**src/rtl/nibble_slice_sched.sv**
```systemverilog
// nibble_slice_sched
// Shares one external SLICE-bit logic slice between two requesters.
// A round-robin arbiter picks one pending request, latches its operands and
// opcode, then walks the operands through the slice one nibble per cycle,
// least-significant nibble first. The assembled result is published together
// with a one-cycle done pulse that names the owner of the result.

module nibble_slice_sched #(
    parameter int WIDTH = 8,
    parameter int SLICE = 4
) (
    input  logic                 clk,
    input  logic                 reset,
    input  logic [1:0]           req,
    input  logic [3:0]           op_in,
    input  logic [2*WIDTH-1:0]   a_in,
    input  logic [2*WIDTH-1:0]   b_in,
    output logic [1:0]           gnt,
    output logic [1:0]           slice_op,
    output logic [SLICE-1:0]     slice_a,
    output logic [SLICE-1:0]     slice_b,
    input  logic [SLICE-1:0]     slice_y,
    output logic                 busy,
    output logic [1:0]           done,
    output logic [WIDTH-1:0]     result,
    output logic                 zero
);

    // ------------------------------------------------------------------
    // Derived constants
    // ------------------------------------------------------------------
    localparam int NSTEP  = WIDTH / SLICE;
    localparam int STEP_W = (NSTEP > 1) ? $clog2(NSTEP) : 1;

    // Operands that do not split into whole slices cannot be sequenced.
    if (((WIDTH % SLICE) != 0) || (WIDTH < SLICE)) begin : g_bad_width
        $error("nibble_slice_sched: WIDTH must be a non-zero multiple of SLICE");
    end

    typedef enum logic [1:0] {
        ST_IDLE = 2'b00,
        ST_RUN  = 2'b01,
        ST_DONE = 2'b10
    } state_t;

    // ------------------------------------------------------------------
    // State
    // ------------------------------------------------------------------
    state_t                 state_r;
    logic [STEP_W-1:0]      step_r;
    logic                   last_gnt_r;     // last granted requester, also owner of the running op
    logic                   gnt_seen_r;     // no grant since reset: tie goes to requester 0
    logic [1:0]             op_r;
    logic [WIDTH-1:0]       a_sh_r;         // latched A, shifted down one slice per step
    logic [WIDTH-1:0]       b_sh_r;         // latched B, shifted down one slice per step
    logic [WIDTH-1:0]       shadow_r;       // partial result being assembled
    logic [WIDTH-1:0]       result_r;
    logic                   zero_r;
    logic [1:0]             done_r;
    logic                   busy_r;

    // ------------------------------------------------------------------
    // Combinational helpers
    // ------------------------------------------------------------------
    logic                   grant_any_s;
    logic                   winner_s;
    logic [1:0]             gnt_s;
    logic [1:0]             op_win_s;
    logic [WIDTH-1:0]       a_win_s;
    logic [WIDTH-1:0]       b_win_s;
    logic [WIDTH-1:0]       shadow_next_s;
    logic                   last_step_s;

    // Round-robin arbitration: only evaluated in IDLE and outside reset.
    always_comb begin
        grant_any_s = 1'b0;
        winner_s    = 1'b0;
        if ((state_r == ST_IDLE) && !reset) begin
            case (req)
                2'b01: begin
                    grant_any_s = 1'b1;
                    winner_s    = 1'b0;
                end
                2'b10: begin
                    grant_any_s = 1'b1;
                    winner_s    = 1'b1;
                end
                2'b11: begin
                    grant_any_s = 1'b1;
                    winner_s    = gnt_seen_r ? ~last_gnt_r : 1'b0;
                end
                default: begin
                    grant_any_s = 1'b0;
                    winner_s    = 1'b0;
                end
            endcase
        end else begin
            grant_any_s = 1'b0;
            winner_s    = 1'b0;
        end
    end

    // One-hot grant pulse and operand mux for the winning requester.
    always_comb begin
        gnt_s    = 2'b00;
        op_win_s = op_in[1:0];
        a_win_s  = a_in[0 +: WIDTH];
        b_win_s  = b_in[0 +: WIDTH];
        if (grant_any_s) begin
            gnt_s = winner_s ? 2'b10 : 2'b01;
        end else begin
            gnt_s = 2'b00;
        end
        if (winner_s) begin
            op_win_s = op_in[3:2];
            a_win_s  = a_in[WIDTH +: WIDTH];
            b_win_s  = b_in[WIDTH +: WIDTH];
        end else begin
            op_win_s = op_in[1:0];
            a_win_s  = a_in[0 +: WIDTH];
            b_win_s  = b_in[0 +: WIDTH];
        end
    end

    // Merge the slice output into the nibble position of the current step.
    always_comb begin
        shadow_next_s = shadow_r;
        for (int s = 0; s < NSTEP; s++) begin
            if (step_r == STEP_W'(s)) begin
                shadow_next_s[s*SLICE +: SLICE] = slice_y;
            end else begin
                shadow_next_s[s*SLICE +: SLICE] = shadow_r[s*SLICE +: SLICE];
            end
        end
    end

    // Final step of the operation: the merged shadow becomes the result.
    always_comb begin
        last_step_s = 1'b0;
        if (step_r == STEP_W'(NSTEP - 1)) begin
            last_step_s = 1'b1;
        end else begin
            last_step_s = 1'b0;
        end
    end

    // Scheduler FSM: grant, nibble-serial run, one-cycle completion.
    always_ff @(posedge clk) begin
        if (reset) begin
            state_r    <= ST_IDLE;
            step_r     <= {STEP_W{1'b0}};
            last_gnt_r <= 1'b0;
            gnt_seen_r <= 1'b0;
            op_r       <= 2'b00;
            a_sh_r     <= {WIDTH{1'b0}};
            b_sh_r     <= {WIDTH{1'b0}};
            shadow_r   <= {WIDTH{1'b0}};
            result_r   <= {WIDTH{1'b0}};
            zero_r     <= 1'b1;
            done_r     <= 2'b00;
            busy_r     <= 1'b0;
        end else begin
            case (state_r)
                ST_IDLE: begin
                    done_r <= 2'b00;
                    if (grant_any_s) begin
                        op_r       <= op_win_s;
                        a_sh_r     <= a_win_s;
                        b_sh_r     <= b_win_s;
                        last_gnt_r <= winner_s;
                        gnt_seen_r <= 1'b1;
                        step_r     <= {STEP_W{1'b0}};
                        shadow_r   <= {WIDTH{1'b0}};
                        busy_r     <= 1'b1;
                        state_r    <= ST_RUN;
                    end else begin
                        busy_r  <= 1'b0;
                        state_r <= ST_IDLE;
                    end
                end
                ST_RUN: begin
                    shadow_r <= shadow_next_s;
                    a_sh_r   <= a_sh_r >> SLICE;
                    b_sh_r   <= b_sh_r >> SLICE;
                    if (last_step_s) begin
                        // Result and flag are taken from the merged value so the
                        // last nibble captured on this edge is included.
                        result_r <= shadow_next_s;
                        zero_r   <= (shadow_next_s == {WIDTH{1'b0}});
                        done_r   <= last_gnt_r ? 2'b10 : 2'b01;
                        step_r   <= {STEP_W{1'b0}};
                        state_r  <= ST_DONE;
                    end else begin
                        step_r  <= step_r + STEP_W'(1);
                        state_r <= ST_RUN;
                    end
                end
                ST_DONE: begin
                    done_r  <= 2'b00;
                    busy_r  <= 1'b0;
                    state_r <= ST_IDLE;
                end
                default: begin
                    done_r  <= 2'b00;
                    busy_r  <= 1'b0;
                    step_r  <= {STEP_W{1'b0}};
                    state_r <= ST_IDLE;
                end
            endcase
        end
    end

    // Slice drive is decoded purely from registered state; idle slice sees zeros.
    always_comb begin
        slice_op = 2'b00;
        slice_a  = {SLICE{1'b0}};
        slice_b  = {SLICE{1'b0}};
        if (state_r == ST_RUN) begin
            slice_op = op_r;
            slice_a  = a_sh_r[SLICE-1:0];
            slice_b  = b_sh_r[SLICE-1:0];
        end else begin
            slice_op = 2'b00;
            slice_a  = {SLICE{1'b0}};
            slice_b  = {SLICE{1'b0}};
        end
    end

    // Output mapping.
    assign gnt    = gnt_s;
    assign busy   = busy_r;
    assign done   = done_r;
    assign result = result_r;
    assign zero   = zero_r;

endmodule

```
**config.mk**
```make
export PLATFORM = ihp-sg13g2
export DESIGN_NAME = nibble_slice_sched
export DESIGN_NICKNAME = d
export VERILOG_FILES = /design/src/rtl/nibble_slice_sched.sv
export SDC_FILE = /design/constraint.sdc
export NUM_CORES = 1
export LEC_CHECK = 0
export BUFFER_PORTS_ARGS = -buffer_cell sg13g2_buf_4
export CAP_MARGIN = 40
export CORE_MARGIN = 20
export CORE_UTILIZATION = 53
export CTS_BUF_LIST = sg13g2_buf_4 sg13g2_buf_8
export DETAILED_ROUTE_END_ITERATION = 6
export PLACE_DENSITY = 0.89
export SLEW_MARGIN = 30
export SYNTH_ARGS = -nofsm -noshare
export SYNTH_HDL_FRONTEND = slang
export SYNTH_SLANG_ARGS = --single-unit
export TNS_END_PERCENT = 20
```
**constraint.sdc**
```tcl
create_clock -name clk -period 1.5 [get_ports clk]
set_input_delay 0.075 -clock clk [delete_from_list [all_inputs] [get_ports clk]]
set_output_delay 0.075 -clock clk [all_outputs]
set_load 0.005 [all_outputs]
```
## Yosys cells after proc, flatten, opt, wreduce, memory -nomap -nowiden

Index checks and enable logic that the tools add are counted.

- Bits in registers: 43
- Input port bits: 44
- Output and inout bits: 24
- Word-level logic and storage cells: 64

- Add/subtract/negate cells: 1
- Eq/ne operators: 6
- Multiplexer cells: 31
- Bitwise gates (word level): 3
- Reductions and logical operators: 11

Operators by type and width:

| operator | count |
|---|---|
| $pmux 8 s2 | 3 |
| $mux 8 | 5 |
| $mux 4 | 4 |
| $mux 2 | 6 |
| $mux 1 | 9 |
| $logic_not 8->1 | 1 |
| $reduce_and 2->1 | 4 |
| $eq 2x2->1 const B | 3 |
| $eq 2x1->1 const B | 2 |
| $pmux 1 s2 | 2 |
| $pmux 2 s2 | 1 |
| $not 1->1 | 3 |
| $pmux 1 s3 | 1 |
| $reduce_or 3->1 | 1 |
| $logic_not 2->1 | 1 |
| $ne 2x2->1 const B | 1 |
| $reduce_bool 2->1 | 1 |
| $reduce_or 2->1 | 1 |
| $add 1x1->1 const B | 1 |
| $logic_and 1x1->1 | 1 |
| $logic_not 1->1 | 1 |

## Longest topological paths before layout

Gate-level depths: netlist (run 1).

- Word-level depth: 7
- Depth in mapped cells: 6
- Depth with buffers taken out: 5

## Worst setup path after synthesis (run 1)

No wires, ideal clock.

- Kind: reg2reg
- From: register last_gnt_r
- To: register a_sh_r[0]
- Data arrival time: 0.794 ns
- Data required time: 1.374 ns
- Path slack: 0.580 ns
- Stages on the path, launching flop included: 7
- Period minus slack after synthesis: 0.920 ns
- Cells stage by stage: dfrbpq_1 nand2b_2 a21oi_2 and2_2 buf_8 o21ai_1 a21oi_1

- Longest elaborated chain between the ends: 7

Ends and longest elaborated chain:

| what | RTL line | text |
|---|---|---|
| start: declaration | 51 | `logic last_gnt_r;` |
| start signal: assignment | 170 | `last_gnt_r <= winner_s;` |
| $not 1->1 | 90 | `winner_s = gnt_seen_r ? ~last_gnt_r : 1'b0;` |
| $mux 1 | 90 |  |
| $pmux 1 s2 | 79 | `case (req)` |
| $mux 1 | 78 | `if ((state_r == ST_IDLE) && !reset) begin` |
| $mux 8 | 114 | `if (winner_s) begin` |
| $mux 8 | 166 | `if (grant_any_s) begin` |
| $pmux 8 s2 | 163 | `case (state_r)` |
| end signal: assignment | 155 | `a_sh_r <= {WIDTH{1'b0}};` |
| end signal: assignment | 168 | `a_sh_r <= a_win_s;` |
| end signal: assignment | 183 | `a_sh_r <= a_sh_r >> SLICE;` |
| end: declaration | 54 | `logic [WIDTH-1:0] a_sh_r;` |

No other way between the ends. The select of a mux whose other input is x is not followed.
A chain may end at the register's enable or synchronous reset.

## Worst setup path in the final report (run 1)

- From: register last_gnt_r
- To: output gnt[1]

- Longest elaborated chain between the ends: 6

Ends and longest elaborated chain:

| what | RTL line | text |
|---|---|---|
| $not 1->1 | 90 |  |
| $mux 1 | 90 |  |
| $pmux 1 s2 | 79 |  |
| $mux 1 | 78 |  |
| $mux 2 | 110 | `gnt_s = winner_s ? 2'b10 : 2'b01;` |
| $mux 2 | 109 | `if (grant_any_s) begin` |
| end: declaration | 18 | `output logic [1:0] gnt,` |

No other way between the ends.

==> reports/metrics.cfg, run 1 <==
[timing]
setup_viol=0
fin_tns_setup_ns=0
rsz0062_at_grt=false
final.min_clock_period_ns=1.31
worst_pin_slew_ns=0.231
fin_crit_sh_pct=87.6
hold_ws_ns=0.0354
hold_viol=0
final.setup.worst_slack_ns=0.186
fmax_mhz=761
clock_skew_ns=0.00455
drv_fanout=0
slew_viol_final=0
slew_headroom_pct=90.8

[power_and_ir_drop]
ir_worst_vdd_mv=3.72
p_per_area_mw_per_mm2=480
p_leak_nw=127

[status]
status=completed

[layout]
multi_input_area_mm2=0.00146
drive_gt1_share_pct=27.5
diodes=0
fin_cells=345
nets=390
finalInstanceArea_mm2=0.00499
seqCellArea_mm2=0.00191
n_fill_cell=305
area_growth_pct=38.6

[placed_design]
dpl.hpwl_um=6300
place_ws_ns=0.364
dpl_cell_area_mm2=0.00485
dp.cells=335
io_buffers=67
routabilityCongestion=0.549

[routing]
drc=0
routed_via_density=5.24
vias=1809
avgRoutedWirePerCell_um=21.9
first_pass_iters=4
wl_um=7540
ant_nets=0
drt_iter0_markers=173

[job]
maxCapViolCount=0

[grt]
grt_pass1_vias=1910
grt_max_degree=9
grt_overflow=0
grt_use_total_pct=7.20
grt_pass1_wl_um=12200
antenna_found_initial=0

[worst_setup_path]
cp_max_fo=8
path_buf_inv=2
worst-setup-path-type=reg2out
critPathTopFamily=buffers and inverters
r2r_end=a_sh_r[3]
critPathCaptureType=primary output
rrSetupSlack_ns=0.35
cp_cell_sequence=nand2b_2 -> a21oi_2 -> and2_2 -> buf_1 -> buf_4
rr_worst_depth=6
cp.required_ns=1.42
reg2reg_from=state_r[1]
cpMaxStageDelayCell=buf_1
cp.arrival_ns=1.24
start_kind=flop
critPathMaxStageDelay_ns=0.24

[synth]
syn_area_mm2=0.00360
ys_warn_count=1
yosysUniqueCellTypes=26
syn_inst=225
ys_ff_latch=39
syn_avg_cell_area_um2=16.0
yosysSeqAreaShare_pct=53.1

[clocking]
post-cts-setup-buffers=0
cts_buffers=9
insertion_delay_ns=0.22
postCtsHoldBufs=0
clk_pin_slew_ns=0.04
cts_resized=0
cts.path.max_buffers=2
cts.sinks=39
cts_tree=built
htreeDepth=3
root_buffer=buf_4

[die]
die_area_mm2=0.0150
taps=0
fp.dieH_um=122
core_mm2=0.00652
die_width_um=122
io_pins=68
placementRows=21
initial_core_util_pct=55.2

[min_path]
hp-start=slice_y[3]
hold_depth=3
worstHoldEndpoint=result[7]
hp-class=in2reg

synthesized netlist by cell type:
| library cell | instances | area share (%) |
|---|---|---|
| and2_1 | 19 | 4.8 |
| buf_8 | 2 | 1.3 |
| inv_1 | 16 | 2.4 |
| o21ai_1 | 29 | 7.3 |
| nand2_1 | 27 | 5.4 |
| nor3_1 | 2 | 0.50 |
| or3_1 | 1 | 0.35 |
| nand2b_1 | 3 | 0.76 |
| buf_1 | 8 | 1.6 |
| tiehi | 1 | 0.20 |
| nor4_1 | 2 | 0.60 |
| nor2b_1 | 2 | 0.50 |
| nand2b_2 | 1 | 0.40 |
| a22oi_1 | 13 | 3.9 |
| buf_2 | 3 | 0.76 |
| nor2_1 | 5 | 1.0 |
| nor2_2 | 11 | 3.3 |
| nand3b_1 | 3 | 1.1 |
| a21oi_2 | 2 | 0.81 |
| dfrbpq_1 | 39 | 53 |
| a21o_1 | 1 | 0.35 |
| a21oi_1 | 28 | 7.1 |
| nand3_1 | 1 | 0.25 |
| nor3_2 | 3 | 1.4 |
| and2_2 | 1 | 0.30 |
| or2_1 | 2 | 0.50 |
cells in the final DEF, fill, tap and decap left out, types with 2 or more instances in the layout:
| cell type | synthesis | final |
|---|---|---|
| nor4_1 | 2 | 2 |
| dfrbpq_1 | 39 | 39 |
| nand3b_1 | 3 | 3 |
| a22oi_1 | 13 | 13 |
| nor2b_1 | 2 | 2 |
| nand2b_1 | 3 | 3 |
| o21ai_1 | 29 | 29 |
| nor2_2 | 11 | 11 |
| and2_1 | 19 | 19 |
| buf_4 | 0 | 77 |
| tiehi | 1 | 39 |
| buf_1 | 8 | 17 |
| nand2_1 | 27 | 27 |
| a21oi_1 | 28 | 28 |
| nor3_2 | 3 | 3 |
| nor2_1 | 5 | 5 |
| inv_1 | 16 | 17 |
| or2_1 | 2 | 2 |
| nor3_1 | 2 | 2 |
| a21oi_2 | 2 | 2 |
worst register-to-register path: stages (launching register included):
cell and delay [ns]:
dfrbpq_1 0.21, nor3_2 0.14, nand2b_1 0.24, buf_1 0.19
a21oi_1 0.12, o21ai_1 0.07, a21oi_1 0.07
metal layers:
layer	GRT usage, %	wire (µm)	vias up
Metal2	18.9	4050	769
Metal4	0	241	0
Metal1	-	-	991
Metal5	0	0	-
Metal3	11.0	3250	49
area by class of cell:
class | count | share of cell area [%]
sequential | 39 | 38.3
clock inverter | 1 | 0.109
tie | 39 | 5.67
timing repair buffer | 85 | 22.3
clock buffer | 9 | 2.62
inverter | 16 | 1.75
multi-input combinational | 156 | 29.3
registers in the layout (all words and copies together) (netlist names):
name        flops
zero            1
result          8
a_sh_r          8
last_gnt_r      1
gnt_seen_r      1
op_r            2
busy            1
shadow_r        4
b_sh_r          8
state_r         2
step_r          1
done            2
cell families after synthesis:
logic type / synth area share, %
AND/OR/NAND/NOR: 21.2
AO/OA/AOI/OAI: 19.4
buffers and inverters: 6.10
other: 0.202
flip-flops: 53.1
worst max-delay path by stage:
stage,from,to,slack [ns],depth (start not counted)
floorplan,last_gnt_r,a_sh_r[0],0.58,6
global placement,last_gnt_r,op_r[1],0.38,6
detailed placement,last_gnt_r,op_r[1],0.36,6
CTS,last_gnt_r,gnt[1],0.17,5
global route,last_gnt_r,gnt[1],0.08,5
finish,last_gnt_r,gnt[1],0.19,5
through the flow:
step	power [W]	utilization [%]
2_1_floorplan	0.00180	-
3_3_place_gp	0.00196	74.5
3_5_place_dp	0.00197	74.5
4_1_cts	0.00240	76.6
5_1_grt	0.00249	76.6
6_report	0.00239	76.6
report_power, final:
group,internal (W),switching (W)
Combinational,0.000183,0.000204
Sequential,0.00153,0.0000389
Clock,0.000221,0.000215
(Power assumes the default switching activity.)
==> run 2, diff against run 1 <==
==> constraint.sdc (replaced) <==
create_clock -name clk -period 1.25 [get_ports clk]
set_input_delay 0.0625 -clock clk [delete_from_list [all_inputs] [get_ports clk]]
set_output_delay 0.0625 -clock clk [all_outputs]
set_load 0.005 [all_outputs]
==> run 2 against run 1 <==
Wire length rose by 0.66%. Via count is 0.55% higher. Clock-buffer cell count is the same. Clock power grew 23%. Largest power group unchanged. Setup slack got worse by 0.10 ns. Combinational power is 22% higher. Critical path type is now in2out. Power increased by 21%. Non-clock buffer count grew 4.
==> reports/metrics.cfg, run 2 (synthesis results as in run 1) <==
[min_path]
hp-class=in2reg  ; unchanged

[power_and_ir_drop]
p_leak_nw=128  ; was 127 nW
p_per_area_mw_per_mm2=575  ; was 480 mW/mm²
ir_worst_vdd_mv=4.96  ; was 3.72 mV
total_power_w=0.00289  ; was 0.00239 W

[worst_setup_path]
cpMaxStageDelayCell=dlygate4sd3_1  ; was buf_1
critPathMaxStageDelay_ns=0.36  ; was 0.24 ns
cp_max_fo=8  ; unchanged
rrSetupSlack_ns=0.16  ; was 0.35 ns
cp.arrival_ns=1.11  ; was 1.24 ns
cp.required_ns=1.19  ; was 1.42 ns
start_kind=input port  ; was flop
worst-setup-path-type=in2out  ; was reg2out
cp_cell_sequence=dlygate4sd3_1 -> buf_4 -> nor3_2 -> and2_2 -> buf_4 -> buf_4  ; was nand2b_2 -> a21oi_2 -> and2_2 -> buf_1 -> buf_4
critPathCaptureType=primary output  ; unchanged
critPathMostFrequentCell=buf_4

[routing]
routed_via_density=5.21  ; was 5.24
ant_nets=0  ; unchanged
first_pass_iters=4  ; unchanged
avgRoutedWirePerCell_um=21.8  ; was 21.9 µm
drc=0  ; unchanged
wl_um=7590  ; was 7540 µm
drt_iter0_markers=84  ; was 173
vias=1819  ; was 1809

[layout]
mostFrequentLayoutCells=buf_4 (77), dfrbpq_1 (39), tiehi (39)  ; unchanged
fin_cells=349  ; was 345
multi_input_area_mm2=0.00146  ; unchanged
area_growth_pct=39.8  ; was 38.6%
diodes=0  ; unchanged
seqCellArea_mm2=0.00191  ; unchanged
nets=394  ; was 390
final_util_pct=77.2  ; was 76.6%
drive_gt1_share_pct=27.8  ; was 27.5%
final_common_cell=buf_4  ; unchanged
n_fill_cell=291  ; was 305

[timing]
fin_tns_setup_ns=0  ; unchanged
hold_viol=0  ; unchanged
final.setup.worst_slack_ns=0.0824  ; was 0.186 ns
setup_viol=0  ; unchanged
fmax_mhz=856
final.min_clock_period_ns=1.17
clock_skew_ns=0.00353  ; was 0.00455 ns
slew_viol_final=0  ; unchanged
slew_headroom_pct=91.2  ; was 90.8%
worst_pin_slew_ns=0.221  ; was 0.231 ns
fin_crit_sh_pct=93.4
rsz0062_at_grt=false  ; unchanged
drv_fanout=0  ; unchanged

[clocking]
root_buffer=buf_4  ; unchanged
cts_buffers=9  ; unchanged
htreeDepth=3  ; unchanged
cts.sinks=39  ; unchanged
insertion_delay_ns=0.22  ; about the same
clk_pin_slew_ns=0.04  ; about the same
cts.path.max_buffers=2  ; unchanged
cts_tree=built  ; unchanged
post-cts-setup-buffers=0  ; unchanged

[die]
io_pins=68  ; unchanged
initial_core_util_pct=55.2  ; unchanged
die_area_mm2=0.0150  ; unchanged
taps=0  ; unchanged
placementRows=21  ; unchanged
core_mm2=0.00652  ; unchanged
die_width_um=122  ; unchanged
fp.dieH_um=122  ; unchanged

[placed_design]
io_buffers=67  ; unchanged
dp.cells=338  ; was 335
routabilityCongestion=0.549  ; about the same
place_ws_ns=0.186  ; was 0.364 ns
dpl.hpwl_um=6390  ; was 6300 µm

[status]
status=completed  ; unchanged

[grt]
grt_pass1_wl_um=12000  ; was 12200 µm
grt_overflow=0  ; unchanged
grt_pass1_vias=1900  ; was 1910
grt_use_total_pct=7.21  ; was 7.20%
antenna_found_initial=0  ; unchanged
grt_max_degree=9  ; unchanged

[job]
maxCapViolCount=0  ; unchanged

[run 2: cell types whose count changed in the layout (fill, tap and decap cells not counted)]
cell           change
dlygate4sd3_1      +1
buf_2              +2
buf_1              +1
[run 2: final cells by class]
| type | instances | share of cell area, % |
|---|---|---|
| inverters | 16 | 1.73 |
| multi-input cells | 156 | 29.1 |
| repair buffers | 89 | 22.9 |
| flip-flops and latches | 39 | 38.0 |
| clock buffers | 9 | 2.60 |
| clock inverters | 1 | 0.108 |
| tie cells | 39 | 5.63 |
[run 2: path summary, 6_finish.rpt]
kind / start / endpoint / depth (start not counted)
min: slice_y[2] / result[6] / 3
max reg2reg: last_gnt_r / b_sh_r[2] / 6
max: reset / gnt[1] / 6
min reg2reg: a_sh_r[7] / a_sh_r[7] / 2
[run 2: critical path, delay by kind of cell]
kind	cells	cell delay, ns
buffers and inverters	4	0.72
AND/OR/NAND/NOR	2	0.32
[run 2: layer usage]
| metal | global-route usage, % | wire length, µm | vias up |
|---|---|---|---|
| Metal4 | 0 | 150 | 0 |
| Metal3 | 10.7 | 3240 | 32 |
| Metal2 | 19.3 | 4200 | 788 |
| Metal5 | 0 | 0 | - |
| Metal1 | - | - | 999 |
[run 2: repair_timing]
action	4_1_cts	5_1_grt
hold buffers	1	0
hold endpoints to repair	1	0
setup endpoints to repair	0	4
resized for setup	0	3
[run 2: report_power, final]
group | internal, W | switching [W] | total (W)
sequential | 0.00184 | 0.0000497 | 0.00189
clock | 0.000266 | 0.000270 | 0.000536
combinational | 0.000228 | 0.000243 | 0.000472
total | 0.00233 | 0.000564 | 0.00289
[run 2: per-stage QoR]
step                hold slack [ns]  cell area [µm²]
global placement              0.236             4870
detailed placement            0.236             4870
global route                 0.0158             5030
CTS                          0.0101             5020
finish                       0.0183             5030
floorplan                     0.168             3880
==> run 3, diff against run 2 <==
--- a/config.mk
+++ b/config.mk
@@ -7,7 +7,6 @@
 export LEC_CHECK = 0
 export BUFFER_PORTS_ARGS = -buffer_cell sg13g2_buf_4
 export CAP_MARGIN = 40
-export CORE_MARGIN = 20
 export CORE_UTILIZATION = 53
 export CTS_BUF_LIST = sg13g2_buf_4 sg13g2_buf_8
 export DETAILED_ROUTE_END_ITERATION = 6
==> run 3 against run 2 <==
Wire length decreased by 0.87%. Clock power decreased by 1%. Combinational power decreased by 1%. Critical path type is now reg2out. Clock-buffer cell count unchanged. Cell count fell by 0.57%. Clock skew about the same. Largest cell class unchanged. Flip-flop and latch count stayed put. Sequential share of layout area increased by 0.19 points. Setup slack gained 0.019 ns. Highest routed layer is now Metal5. First-iteration DRC count is 36% higher.
==> reports/metrics.cfg, run 3 (synthesis results as in run 1) <==
[grt]
grt_overflow=0  ; unchanged
antenna_found_initial=0  ; unchanged
grt_max_degree=9  ; unchanged
grt_use_total_pct=7.88  ; was 7.21%
grt_pass1_wl_um=12200  ; was 12000 µm
grt_pass1_vias=1936  ; was 1900

[worst_setup_path]
worst-setup-path-type=reg2out  ; was in2out
reg2reg_from=state_r[1]  ; was last_gnt_r
rr_worst_depth=5  ; was 6
cp_max_fo=7  ; was 8
cp.arrival_ns=1.09  ; was 1.11 ns
r2r_end=a_sh_r[6]  ; was b_sh_r[2]
cp.required_ns=1.19  ; about the same
start_kind=flop  ; was input port
rrSetupSlack_ns=0.16  ; about the same
crit_path_start=last_gnt_r  ; was reset
critPathCaptureType=primary output  ; unchanged

[clocking]
cts.path.max_buffers=2  ; unchanged
cts_tree=built  ; unchanged
root_buffer=buf_4  ; unchanged
insertion_delay_ns=0.22  ; about the same
htreeDepth=3  ; unchanged
clk_pin_slew_ns=0.04  ; about the same
cts.sinks=39  ; unchanged
cts_buffers=9  ; unchanged

[die]
taps=0  ; unchanged
fp.dieH_um=117  ; was 122 µm
die_width_um=117  ; was 122 µm
die_area_mm2=0.0138  ; was 0.0150 mm²
io_pins=68  ; unchanged
placementRows=21  ; unchanged
core_mm2=0.00652  ; unchanged
initial_core_util_pct=55.2  ; unchanged

[layout]
drive_gt1_share_pct=28.0  ; was 27.8%
fin_cells=347  ; was 349
n_fill_cell=288  ; was 291
finalInstanceArea_mm2=0.00501  ; was 0.00503 mm²
diodes=0  ; unchanged
nets=392  ; was 394
area_growth_pct=39.1  ; was 39.8%
final_common_cell=buf_4  ; unchanged
mostFrequentLayoutCells=buf_4 (76), dfrbpq_1 (39), tiehi (39)  ; was buf_4 (77), dfrbpq_1 (39), tiehi (39)

[timing]
slew_headroom_pct=91.0  ; was 91.2%
hold_ws_ns=0.0261  ; was 0.0183 ns
fin_crit_sh_pct=91.9  ; was 93.4%
rsz0062_at_grt=false  ; unchanged
setup_viol=0  ; unchanged
final.min_clock_period_ns=1.15  ; was 1.17 ns
fin_tns_setup_ns=0  ; unchanged
final.setup.worst_slack_ns=0.101  ; was 0.0824 ns
worst_pin_slew_ns=0.226  ; was 0.221 ns
hold_viol=0  ; unchanged
drv_fanout=0  ; unchanged
slew_viol_final=0  ; unchanged
clock_skew_ns=0.00317  ; was 0.00353 ns
fmax_mhz=870  ; was 856 MHz

[placed_design]
dpl.hpwl_um=6270  ; was 6390 µm
routabilityCongestion=0.524  ; was 0.549
dp.cells=337  ; was 338
io_buffers=67  ; unchanged
dpl_cell_area_mm2=0.00486  ; was 0.00487 mm²
place_ws_ns=0.193  ; was 0.186 ns

[routing]
wl_metal3_um=3250  ; was 3240 µm
vias=1888  ; was 1819
metal2_length_um=3950  ; was 4200 µm
top_layer=Metal5  ; was Metal4
ant_nets=0  ; unchanged
avgRoutedWirePerCell_um=21.7  ; was 21.8 µm
drt_iter0_markers=114  ; was 84
wl_um=7530  ; was 7590 µm
routed_via_density=5.44  ; was 5.21
first_pass_iters=4  ; unchanged
dr_wl_metal4_um=315  ; was 150 µm
drc=0  ; unchanged

[power_and_ir_drop]
p_leak_nw=131  ; was 128 nW
p_per_area_mw_per_mm2=575  ; about the same
ir_worst_vdd_mv=6.41  ; was 4.96 mV

[job]
maxCapViolCount=0  ; unchanged

[min_path]
hp-start=slice_y[2]  ; unchanged
worstHoldEndpoint=result[6]  ; unchanged
hold_depth=3  ; unchanged
hp-class=in2reg  ; unchanged

[status]
status=completed  ; unchanged

run 3: worst max-delay path: stages (launching register included):
cell and delay, ns:
dfrbpq_1 0.21, nand2b_2 0.13, a21oi_2 0.10, and2_2 0.15
buf_2 0.15, buf_4 0.12
run 3: what timing repair did:
action | in CTS | in global routing
hold buffers | 0 | 0
endpoints found under the setup margin | 0 | 2
resized for setup | 0 | 2
setup buffers | 0 | 0
run 3: area by class of cell:
cell class	instances	area [µm²]	area share (%)
clock inverter	1	5.44	0.109
sequential	39	1910	38.2
tie	39	283	5.65
clock buffer	9	131	2.61
multi-input combinational	156	1470	29.3
timing repair buffer	87	1120	22.4
inverter	16	87.1	1.74
run 3: worst max path at each step:
stage	end	slack (ns)	cells after the start
2_1_floorplan	a_sh_r[0]	0.33	6
5_1_grt	slice_a[0]	0.01	4
6_report	gnt[1]	0.10	5
3_5_place_dp	a_sh_r[2]	0.19	6
4_1_cts	gnt[0]	0.03	5
3_3_place_gp	a_sh_r[2]	0.26	6
run 3: through the flow:
stage	total power (W)	util [%]
global route	0.00301	76.8
floorplan	0.00216	-
global placement	0.00235	74.6
CTS	0.00289	76.7
finish	0.00288	76.8
detailed placement	0.00236	74.6
run 3: power breakdown:
group          switching [W]  internal (W)
clock network       0.000263      0.000266
logic               0.000244      0.000221
registers          0.0000474       0.00184
run 3: metal layers:
metal   global-route usage [%]  up-vias
Metal4                       0        3
Metal5                       0        -
Metal3                    11.7       56
Metal1                       -      990
Metal2                    21.0      839
